`src/rtl/sdram_sched_pkg.sv`:
```
// Shared types and defaults for the SDRAM port scheduler: ownership states,
// default bus widths and the all-lanes byte-enable pattern used by streaming.
package sdram_sched_pkg;

  localparam int DEF_ADDR_W   = 25;
  localparam int DEF_DATA_W   = 16;
  localparam int DEF_BUF_LOG2 = 11;
  localparam int DEF_MAX_OUT  = 8;

  localparam logic [1:0] AV_BE_ALL = 2'b11;

  typedef enum logic [1:0] {
    S_STREAM,
    S_DRAIN_S,
    S_WRITE,
    S_DRAIN_W
  } state_t;

  // Read data belongs to the prefetcher in both stream-side states.
  function automatic logic stream_owns_data(input state_t s);
    return (s == S_STREAM) || (s == S_DRAIN_S);
  endfunction

endpackage

```
`src/rtl/sched_credit_ctr.sv`:
```
// Up/down counter: +1 on inc, -1 on dec, unchanged when both fire together.
// A decrement at zero is dropped and an increment at MAX is dropped.
module sched_credit_ctr #(
  parameter int W   = 4,
  parameter int MAX = 8
) (
  input  logic         clk,
  input  logic         rst_n,
  input  logic         inc_i,
  input  logic         dec_i,
  output logic [W-1:0] cnt_o
);

  localparam logic [W-1:0] MAX_CNT = W'(MAX);

  logic [W-1:0] cnt_q;
  logic [W-1:0] cnt_d;
  logic         dec_ok;

  always_comb begin
    cnt_d  = cnt_q;
    dec_ok = dec_i && (cnt_q != '0);
    if (inc_i && !dec_ok) begin
      if (cnt_q != MAX_CNT) cnt_d = cnt_q + 1'b1;
    end else if (dec_ok && !inc_i) begin
      cnt_d = cnt_q - 1'b1;
    end
  end

  // NOTE: sequential state uses non-blocking assignments so every register
  // samples the pre-edge values of its neighbours.
  always_ff @(posedge clk or negedge rst_n) begin
    if (!rst_n) cnt_q <= '0;
    else        cnt_q <= cnt_d;
  end

  assign cnt_o = cnt_q;

endmodule

```
`src/rtl/sdram_port_scheduler.sv`:
```
// Shares the single SDRAM Avalon port between the JTAG write master and the
// credit-throttled stream prefetcher; ownership moves only once reads drain.
module sdram_port_scheduler
  import sdram_sched_pkg::*;
#(
  parameter int ADDR_W   = DEF_ADDR_W,
  parameter int DATA_W   = DEF_DATA_W,
  parameter int BUF_LOG2 = DEF_BUF_LOG2,
  parameter int MAX_OUT  = DEF_MAX_OUT
) (
  input  logic                M100CLK,
  input  logic                lock,
  input  logic                wr_sel,
  input  logic [ADDR_W-1:0]   stream_len,
  input  logic                wm_cs,
  input  logic                wm_read,
  input  logic                wm_write,
  input  logic [ADDR_W-1:0]   wm_addr,
  input  logic [1:0]          wm_be,
  input  logic [DATA_W-1:0]   wm_wdata,
  output logic                wm_waitreq,
  output logic [DATA_W-1:0]   wm_rdata,
  output logic                wm_rvalid,
  input  logic                rs_consume,
  output logic [DATA_W-1:0]   rs_rdata,
  output logic                rs_rvalid,
  output logic [BUF_LOG2:0]   rs_level,
  output logic                av_cs,
  output logic                av_read,
  output logic                av_write,
  output logic [ADDR_W-1:0]   av_addr,
  output logic [1:0]          av_be,
  output logic [DATA_W-1:0]   av_wdata,
  input  logic [DATA_W-1:0]   av_rdata,
  input  logic                av_rvalid,
  input  logic                av_waitreq,
  output logic                owner_wr
);

  localparam int OUT_W  = $clog2(MAX_OUT + 1);
  localparam int OUTX_W = OUT_W + 1;
  localparam int LVL_W  = BUF_LOG2 + 1;
  localparam int SUM_W  = LVL_W + 1;

  localparam logic [SUM_W-1:0]  CREDITS   = SUM_W'(2 ** BUF_LOG2);
  localparam logic [OUTX_W-1:0] MAX_OUT_V = OUTX_W'(MAX_OUT);

  state_t state_q, state_d;

  logic              av_read_q, av_read_d;
  logic [ADDR_W-1:0] av_addr_q, av_addr_d;
  logic [ADDR_W-1:0] str_addr_q, str_addr_d;

  logic [OUT_W-1:0]  str_out;
  logic [OUT_W-1:0]  wm_out;
  logic [LVL_W-1:0]  level;

  logic              stream_side;
  logic              str_accept;
  logic              wm_accept;
  logic              wm_cmd_pending;
  logic              len_active;
  logic [ADDR_W-1:0] issue_addr;
  logic [ADDR_W-1:0] inc_addr;
  logic              wrap_now;
  logic [SUM_W-1:0]  committed;
  logic [OUTX_W-1:0] in_flight;
  logic              issue;

  assign stream_side    = stream_owns_data(state_q);
  assign str_accept     = av_read_q && !av_waitreq;
  assign wm_accept      = (state_q == S_WRITE) && wm_cs && wm_read && !av_waitreq;
  assign wm_cmd_pending = wm_cs && (wm_read || wm_write);

  // Responses are only forwarded to a side that has a read outstanding.
  assign rs_rvalid = av_rvalid && stream_side && (str_out != '0);
  assign wm_rvalid = av_rvalid && !stream_side && (wm_out != '0);
  assign rs_rdata  = av_rdata;
  assign wm_rdata  = av_rdata;
  assign rs_level  = level;
  assign owner_wr  = (state_q == S_WRITE) || (state_q == S_DRAIN_W);

  // An address left beyond a shortened stream restarts from zero at once.
  assign len_active = (stream_len != '0);
  assign issue_addr = (len_active && (str_addr_q >= stream_len)) ? '0 : str_addr_q;
  assign inc_addr   = issue_addr + 1'b1;
  assign wrap_now   = len_active && (inc_addr == stream_len);

  // The presented-but-unaccepted read already holds a credit and a slot.
  assign committed = SUM_W'(level) + SUM_W'(str_out) + SUM_W'(av_read_q);
  assign in_flight = OUTX_W'(str_out) + OUTX_W'(av_read_q);
  assign issue     = (state_q == S_STREAM) && (!av_read_q || str_accept) &&
                     (committed < CREDITS) && (in_flight < MAX_OUT_V);

  always_comb begin
    av_read_d  = av_read_q;
    av_addr_d  = av_addr_q;
    str_addr_d = str_addr_q;
    if (issue) begin
      av_read_d  = 1'b1;
      av_addr_d  = issue_addr;
      str_addr_d = wrap_now ? '0 : inc_addr;
    end else if (str_accept) begin
      av_read_d  = 1'b0;
    end
  end

  always_comb begin
    state_d = state_q;
    unique case (state_q)
      S_STREAM:  if (wr_sel) state_d = S_DRAIN_S;
      // A read still waiting for acceptance must land before handing over.
      S_DRAIN_S: if ((str_out == '0) && !av_read_q) state_d = S_WRITE;
      S_WRITE:   if (!wr_sel && !wm_cmd_pending && (wm_out == '0)) state_d = S_DRAIN_W;
      S_DRAIN_W: if (wm_out == '0) state_d = S_STREAM;
      default:   state_d = S_STREAM;
    endcase
  end

  // NOTE: every combinational output gets its default first, so no branch
  // can leave a signal unassigned and infer a latch.
  always_comb begin
    av_cs      = av_read_q;
    av_read    = av_read_q;
    av_write   = 1'b0;
    av_addr    = av_addr_q;
    av_be      = AV_BE_ALL;
    av_wdata   = '0;
    wm_waitreq = 1'b1;
    if (state_q == S_WRITE) begin
      av_cs      = wm_cs;
      av_read    = wm_read;
      av_write   = wm_write;
      av_addr    = wm_addr;
      av_be      = wm_be;
      av_wdata   = wm_wdata;
      wm_waitreq = av_waitreq;
    end
  end

  always_ff @(posedge M100CLK or negedge lock) begin
    if (!lock) begin
      state_q    <= S_STREAM;
      av_read_q  <= 1'b0;
      av_addr_q  <= '0;
      str_addr_q <= '0;
    end else begin
      state_q    <= state_d;
      av_read_q  <= av_read_d;
      av_addr_q  <= av_addr_d;
      str_addr_q <= str_addr_d;
    end
  end

  sched_credit_ctr #(.W(OUT_W), .MAX(MAX_OUT)) u_str_out (
    .clk   (M100CLK),
    .rst_n (lock),
    .inc_i (str_accept),
    .dec_i (rs_rvalid),
    .cnt_o (str_out)
  );

  sched_credit_ctr #(.W(OUT_W), .MAX(MAX_OUT)) u_wm_out (
    .clk   (M100CLK),
    .rst_n (lock),
    .inc_i (wm_accept),
    .dec_i (wm_rvalid),
    .cnt_o (wm_out)
  );

  sched_credit_ctr #(.W(LVL_W), .MAX(2 ** BUF_LOG2)) u_level (
    .clk   (M100CLK),
    .rst_n (lock),
    .inc_i (rs_rvalid),
    .dec_i (rs_consume),
    .cnt_o (level)
  );

endmodule
```
`config.mk`:
```
export PLATFORM = ihp-sg13g2
export DESIGN_NAME = sdram_port_scheduler
export DESIGN_NICKNAME = d
export VERILOG_FILES = /design/src/rtl/sdram_sched_pkg.sv /design/src/rtl/sched_credit_ctr.sv /design/src/rtl/sdram_port_scheduler.sv
export SDC_FILE = /design/constraint.sdc
export NUM_CORES = 1
export LEC_CHECK = 0
export ABC_CLOCK_PERIOD_IN_PS = 3060
export BUFFER_PORTS_ARGS = -buffer_cell sg13g2_buf_2
export CAP_MARGIN = 0
export CORE_AREA = 24 24 173 176
export DETAILED_ROUTE_END_ITERATION = 6
export DIE_AREA = 0 0 197 200
export PLACE_DENSITY_LB_ADDON = 0.05
export SETUP_SLACK_MARGIN = 0.05
export SLEW_MARGIN = 20
export SYNTH_ARGS = -nofsm -noshare
export SYNTH_HDL_FRONTEND = slang
export SYNTH_HIERARCHICAL = 1
export SYNTH_SLANG_ARGS = --single-unit
```
`constraint.sdc`:
```
create_clock -name M100CLK -period 3.06 [get_ports M100CLK]
set_input_delay 0.153 -clock M100CLK [delete_from_list [all_inputs] [get_ports M100CLK]]
set_output_delay 0.153 -clock M100CLK [all_outputs]
set_load 0.01 [all_outputs]
```
==> results of run 1 <==
==> routing by layer <==
metal   up-vias  GRT usage (%)  routed length, um
Metal4        7          0.388               1240
Metal3      235           16.9              14000
Metal5        -         0.0708                 69
Metal1     3646              -                  -
Metal2     3202           23.8              14200
==> report_power, final <==
| part | switching [mW] | internal (mW) |
|---|---|---|
| Clock | 0.327 | 0.788 |
| Sequential | 0.268 | 1.79 |
| Combinational | 1.92 | 1.31 |
| Total | 2.51 | 3.90 |
==> worst max-delay path: stages (launching register included) <==
cell and delay, ps:
dfrbpq_1 200, buf_1 140, nand2b_1 110, a221oi_1 140
a221oi_1 110, or4_1 280, a221oi_1 260, buf_1 230
a21oi_1 150, a221oi_1 180, and4_1 190, nand4_1 90
buf_1 180, buf_1 190, a22oi_1 130, o21ai_1 60
==> layout make-up <==
type	instances	area (sq um)	share of cell area [%]
Clock buffer	17	749	5.43
Clock inverter	7	38.1	0.276
Inverter	73	397	2.88
Multi-Input combinational cell	698	7130	51.6
Sequential cell	73	3580	25.9
Timing Repair Buffer	229	1920	13.9
==> cells by family after synthesis <==
| family | Yosys count | synth area share [%] |
|---|---|---|
| xor+xnor | 43 | 5.14 |
| buf+inv | 188 | 11.9 |
| simple gates | 419 | 33.3 |
| flops | 73 | 29.4 |
| mux | 8 | 1.19 |
| compound gates | 228 | 19.0 |
==> registers in the layout, summed over array words and instances, names as in the netlist <==
register and cells:
u_level/cnt_o 12, state_q 2, u_wm_out/cnt_o 4, av_read_q 1
u_str_out/cnt_o 4, av_addr_q 25, str_addr_q 25
==> cells in the final DEF (no fill, tap or decap), types with 2 or more instances in the layout <==
| master | netlist | final |
|---|---|---|
| or3_1 | 9 | 9 |
| nand2_1 | 74 | 74 |
| and2_2 | 2 | 2 |
| and4_1 | 8 | 8 |
| inv_1 | 73 | 80 |
| nand2b_1 | 30 | 30 |
| nand3_1 | 59 | 59 |
| xnor2_1 | 25 | 25 |
| a21oi_1 | 31 | 31 |
| and3_1 | 19 | 19 |
| buf_1 | 84 | 89 |
| nand3b_1 | 6 | 6 |
| a221oi_1 | 24 | 24 |
| nor3_2 | 4 | 4 |
| nor4_2 | 7 | 7 |
| a21oi_2 | 8 | 8 |
| or2_1 | 13 | 13 |
| and2_1 | 21 | 21 |
| nor4_1 | 28 | 28 |
| dfrbpq_1 | 73 | 73 |
| xor2_1 | 18 | 18 |
| nor2_1 | 44 | 44 |
| buf_16 | 1 | 16 |
| a22oi_1 | 17 | 17 |
| mux2_1 | 8 | 8 |
| nor2b_2 | 2 | 2 |
| nor3_1 | 38 | 38 |
| or4_1 | 10 | 10 |
| nor2b_1 | 21 | 21 |
| a21o_1 | 9 | 9 |
| nand4_1 | 18 | 18 |
| buf_2 | 15 | 140 |
| nand2b_2 | 2 | 2 |
| nor2_2 | 2 | 2 |
| o21ai_1 | 138 | 138 |
==> worst paths after layout <==
path / depth (start not counted) / from / to
min reg2reg: 2 / av_addr_q[12] / av_addr_q[12]
max in group asynchronous: 5 / lock / str_addr_q[5]
min in group asynchronous: 1 / lock / av_addr_q[19]
min: 2 / av_waitreq / av_read_q
max: 15 / str_addr_q[1] / str_addr_q[11]
max reg2reg: 15 / str_addr_q[1] / str_addr_q[11]
==> reports/results.tsv, run 1 <==
stage	metric	value	unit
timing	hold_slack	83.3	ps
final_layout	postLayoutCoreUtil	62.9	%
die	dieArea	39400	sq um
yosys	synth_area	12200	sq um
timing	fin_ws	300	ps
yosys	synthFlopType	dfrbpq_1	
clocking	cts_hold_buffers	0	
timing	post-route-period-util	90.2	%
yosys	synth_nets	1052	
drt	wl	29400	um
final_layout	area_growth	13.6	%
final_layout	fin_cells	1097	
die	dieWidth	197	um
die	coreArea	21900	sq um
die	tap_cells	0	
final_layout	fillers	1219	
drt	dr_total_vias	7090	
place	io_buffers	138	
global_route	overflow	0	
die	ioPinCount	187	
setup_path	crit_arrival	2940	ps
clocking	post_cts_resized	0	
place	place_congestion	0.610	
place	postPlaceCellArea	13000	sq um
final_layout	diodes	0	
die	placementRows	39	
yosys	synth_common_cells	138 x o21ai_1, 84 x buf_1, 74 x nand2_1	
place	place_ws	361	ps
yosys	synth_seq_cells	73	
timing	drv_fanout	1	
global_route	grt_max_degree	17	
timing	worst_pin_slew	475	ps
clocking	cts_tree	built	
final_layout	nets	1185	
drt	drt_iter0_markers	493	
yosys	yosysWarnings	6	
run_status	violations	fanout limit	
global_route	track_usage	10.1	%
yosys	synth_cells	959	
timing	clock_skew	18.7	ps
power	ir_worst_vdd	7900	uV
yosys	synthTopCellsByArea	dfrbpq_1 29%, o21ai_1 10%, buf_1 5.0%	
power	finalPower	6.41	mW
timing	period_needed	2760	ps
timing	setup-violations-final	0	
setup_path	critPathRequiredTime	3240	ps
global_route	grt_pass1_wl	46600	um
drt	avgViaCountPerCell	6.46	
yosys	synth-seq-area-share	29.4	%
clocking	clockBufferDepth	2	
place	dp.cells	1073	
power	powerDensity	464	nW/um^2
flow_run	cap_violations	0	
setup_path	worstPathMaxFanout	8	
clocking	post-cts-setup-buffers	0	
timing	slew-limit-headroom	81.1	%
yosys	synth_area_leader_cell	dfrbpq_1	
min_path	hp-class	input pin to flip-flop	
die	die_h	200	um
drt	antenna_left	0	
timing	rsz0062_at_grt	false	
setup_path	timing.critical_path.to_type	flip-flop	
setup_path	reg2reg_slack	300	ps
timing	maxSlewViolCount	0	
global_route	antenna_found_initial	0	
place	hpwl	24000	um
final_layout	finalInstanceArea	13800	sq um
run_status	status	finished with violations	
setup_path	setup.worst_path.class	flip-flop to flip-flop	
die	initial_core_util	55.4	%
global_route	grt_pass1_vias	7091	
clocking	numCtsBuffers	17	
drt	wl_per_cell	26.8	um
drt	firstDrtPassIters	5	
final_layout	layout-drive-gt1-share	17.0	%
yosys	synth_cell_types	40	
yosys	synth_top_area_share	29.4	%
clocking	clkLatencyLatePin	300	ps
yosys	avgSynthCellArea	12.7	sq um
yosys	synth.most_common_cell	o21ai_1	
clocking	htree_num_levels	4	
clocking	root_buffer	buf_8	
drt	drc	0	
clocking	clkTransAtPathRegs	30	ps
clocking	clock-sinks	73	
timing	clock.fmax	0.362	GHz
setup_path	cp-start-kind	flip-flop	
timing	hold_viol	0	
timing	setup_tns	0	ps
power	p_leak	583	nW
No activity file was read; power rests on OpenSTA's default activity.
==> inputs of run 2 (changes only) <==
Settings changed: ABC_AREA from default to 1, ABC_CLOCK_PERIOD_IN_PS 3060 to default, CORE_AREA 24 24 173 176 to 24 24 165 168, DIE_AREA 0 0 197 200 to 0 0 189 192.
==> run 2 against run 1 <==
Effect of this change:
- the flow finishes with violations (fanout limit, setup timing)
- first-iteration DRC count fell by 40%
- clock power increased by 5%
- die area fell by 7.9%
- clock skew shrank 9.2 ps
- register-to-register slack lost 560 ps
- cell count rose by 0.82%
- count of clock-buffer cells in the layout rose by 8
- routed wire length is 12% lower
- critical endpoint is now str_addr_q[22]
- largest cell class unchanged
- highest routed layer unchanged
==> reports/results.tsv, run 2 <==
stage	metric	value	unit	change
final_layout	diodes	0		unchanged
place	place_ws	-387	ps	-748 ps
yosys	synth_compound_area_share	8.48	%	-11 points
final_layout	fin_cells	1106		+0.82%
timing	setup_tns	-6030	ps	-6030 ps
die	die_h	192	um	-4.0%
setup_path	crit_arrival	3500	ps	+560 ps
yosys	synth_area	10700	sq um	-12%
yosys	yosysWarnings	6		unchanged
drt	drt_iter0_markers	294		-40%
place	dp.cells	1060		-1.2%
yosys	synth_comb_area_leader	simple AND/OR/NAND/NOR gates		
clocking	cts_tree	built		
final_layout	area_growth	26.8	%	
place	place_congestion	0.597		-2.1%
timing	hold_slack	52.2	ps	-31.1 ps
yosys	synth_nets	946		-10%
die	placementRows	37		-5.1%
drt	drc	0		unchanged
place	hpwl	21000	um	-12%
yosys	synthTopCellsByArea	dfrbpq_1 33%, nand2_1 11%, nand2_2 8.9%		
clocking	htree_num_levels	4		unchanged
setup_path	cp_slowest_cell	nand4_1		
yosys	avgSynthCellArea	12.5	sq um	-1.1%
power	ir_worst_vdd	4780	uV	-39%
power	p_leak	461	nW	-21%
die	coreArea	19700	sq um	-10%
drt	antenna_left	0		unchanged
timing	drv_fanout	1		unchanged
flow_run	cap_violations	0		unchanged
yosys	synth_cells	853		-11%
drt	dr_total_vias	6195		-13%
run_status	status	finished with violations		
drt	avgViaCountPerCell	5.60		-13%
die	ioPinCount	187		unchanged
timing	fin_ws	-261	ps	-561 ps
drt	wl_per_cell	23.5	um	-12%
timing	maxSlewViolCount	0		unchanged
clocking	root_buffer	buf_8		
setup_path	setup.worst_path.class	flip-flop to flip-flop		
clocking	clkTransAtPathRegs	30	ps	about the same
setup_path	reg2reg_to	str_addr_q[22]		
timing	period_needed	3320	ps	+561 ps
timing	clock_skew	9.55	ps	-9.20 ps
min_path	worstHoldStart	av_waitreq		
timing	hold_viol	0		unchanged
yosys	synth_seq_cells	73		unchanged
global_route	antenna_found_initial	0		unchanged
final_layout	nets	1186		+0.084%
clocking	clkLatencyLatePin	300	ps	about the same
final_layout	layout_common_cells	148 x nand2_1, 147 x buf_2, 131 x buf_1		
clocking	numCtsBuffers	17		unchanged
timing	post-route-period-util	109	%	+18 points
run_status	violations	fanout limit, setup timing		
yosys	synth_area_leader_cell	dfrbpq_1		
timing	rsz0062_at_grt	true		
setup_path	max_stage_delay	210	ps	-70 ps
setup_path	reg2reg_slack	-260	ps	-560 ps
timing	worst_pin_slew	542	ps	+67.0 ps
min_path	whs_endpoint	av_read_q		
setup_path	worstPathMaxFanout	4		-4
clocking	clock-sinks	73		unchanged
yosys	synth-seq-area-share	33.5	%	+4.0 points
final_layout	layout_commonest_cell	nand2_1		
setup_path	timing.critical_path.to_type	flip-flop		
die	dieWidth	189	um	-4.1%
final_layout	layout-drive-gt1-share	29.0	%	+12 points
die	initial_core_util	54.3	%	-1.1 points
min_path	hp-class	input pin to flip-flop		
global_route	overflow	0		unchanged
global_route	grt_pass1_vias	6273		-12%
setup_path	r2r_cells	32		+17
yosys	synthMuxAreaShare	4.07	%	+2.9 points
yosys	synth_top_area_share	33.5	%	+4.0 points
setup_path	critPathRequiredTime	3240	ps	about the same
yosys	synthXorXnorAreaFrac	6.11	%	+0.97 points
yosys	synth_common_cells	159 x nand2_1, 87 x nand2_2, 86 x nor2_1		
yosys	synth.most_common_cell	nand2_1		
min_path	hold_depth	3		+1
global_route	grt_pass1_wl	39800	um	-15%
yosys	synthFlopType	dfrbpq_1		
die	tap_cells	0		unchanged
timing	setup-violations-final	25		+25
timing	clock.fmax	0.301	GHz	-17%
setup_path	cpMostUsedCell	nand2_2		
yosys	synthSimpleGateAreaFrac	38.0	%	+4.7 points
global_route	track_usage	9.42	%	-0.67 points
clocking	clockBufferDepth	2		unchanged
global_route	grt_max_degree	17		unchanged
setup_path	cp-start-kind	flip-flop		
die	dieArea	36300	sq um	-7.9%
place	io_buffers	138		unchanged
power	powerDensity	363	nW/um^2	-22%
yosys	synth_cell_types	33		-18%
setup_path	r2r_start	str_addr_q[16]		
drt	firstDrtPassIters	4		-1
timing	slew-limit-headroom	78.4	%	-2.7 points
final_layout	postLayoutCoreUtil	68.9	%	+6.0 points
drt	wl	26000	um	-12%
-- run 2: cell count changes in the layout (fill, tap and decap cells not counted), sizes merged, moves of 20 or more --
cell / delta
buf: +57
and2: -20
a221oi: -23
nor3: -27
nor4: -30
nand2: +171
o21ai: -110
nor2: +52
nand2b: -20
-- run 2: final cells by class --
cell class              instances  area [sq um]
clock buffers                  25           807
clock inverters                 7          38.1
fillers                      1073          6110
inverters                      92           541
multi-input cells             631          6140
flip-flops and latches         73          3580
repair buffers                278          2450
-- run 2: stage by stage --
step	total power [mW]	area [sq um]
floorplan	3.11	10700
global placement	3.69	12400
detailed placement	3.75	12400
CTS	4.95	13400
global route	5.22	13600
finish	4.93	13600
-- run 2: power breakdown --
group	internal [mW]	total (mW)	switching (mW)
Combinational	0.783	1.76	0.980
Sequential	1.78	1.98	0.203
Clock	0.818	1.18	0.367
Total	3.38	4.93	1.55
-- run 2: routing by layer --
| layer | up-vias | global-route usage, % | wire length (um) |
|---|---|---|---|
| Metal5 | - | 0 | 2 |
| Metal4 | 2 | 0.348 | 724 |
| Metal3 | 135 | 14.8 | 11300 |
| Metal2 | 2815 | 23.7 | 14000 |
| Metal1 | 3243 | - | - |
-- run 2: cell families (layout without fill, tap and decap cells) --
family / Yosys count / in the layout
xor gates and xnor gates: 45 / 45
and+or+nand+nor: 467 / 467
DFF: 73 / 73
muxes: 24 / 24
AOI/OAI and AO/OA: 95 / 95
buffers and inverters: 149 / 402
-- run 2: critical path, delay by kind of cell (launching register included) --
kind | cells | cell delay (ps)
flip-flops | 1 | 190
buffers and inverters | 5 | 470
AO/OA/AOI/OAI | 1 | 140
AND/OR/NAND/NOR | 26 | 2410
-- run 2: worst max path at each step --
stage / startpoint / end / slack [ps] / depth (start not counted)
finish: str_addr_q[16] / str_addr_q[22] / -260 / 32
global route: str_addr_q[16] / str_addr_q[24] / -500 / 34
CTS: str_addr_q[16] / str_addr_q[2] / -120 / 33
detailed placement: stream_len[15] / str_addr_q[20] / -390 / 40
global placement: stream_len[15] / str_addr_q[18] / -270 / 39
floorplan: str_addr_q[2] / str_addr_q[15] / 30 / 38
-- run 2: what timing repair did --
action / 4_1_cts / 5_1_grt
setup buffers: 13 / 1
setup endpoints to repair: 25 / 25
cloned: 0 / 0
gates resized for setup: 20 / 14
pin swaps: 3 / 2
hold buffers: 0 / 0
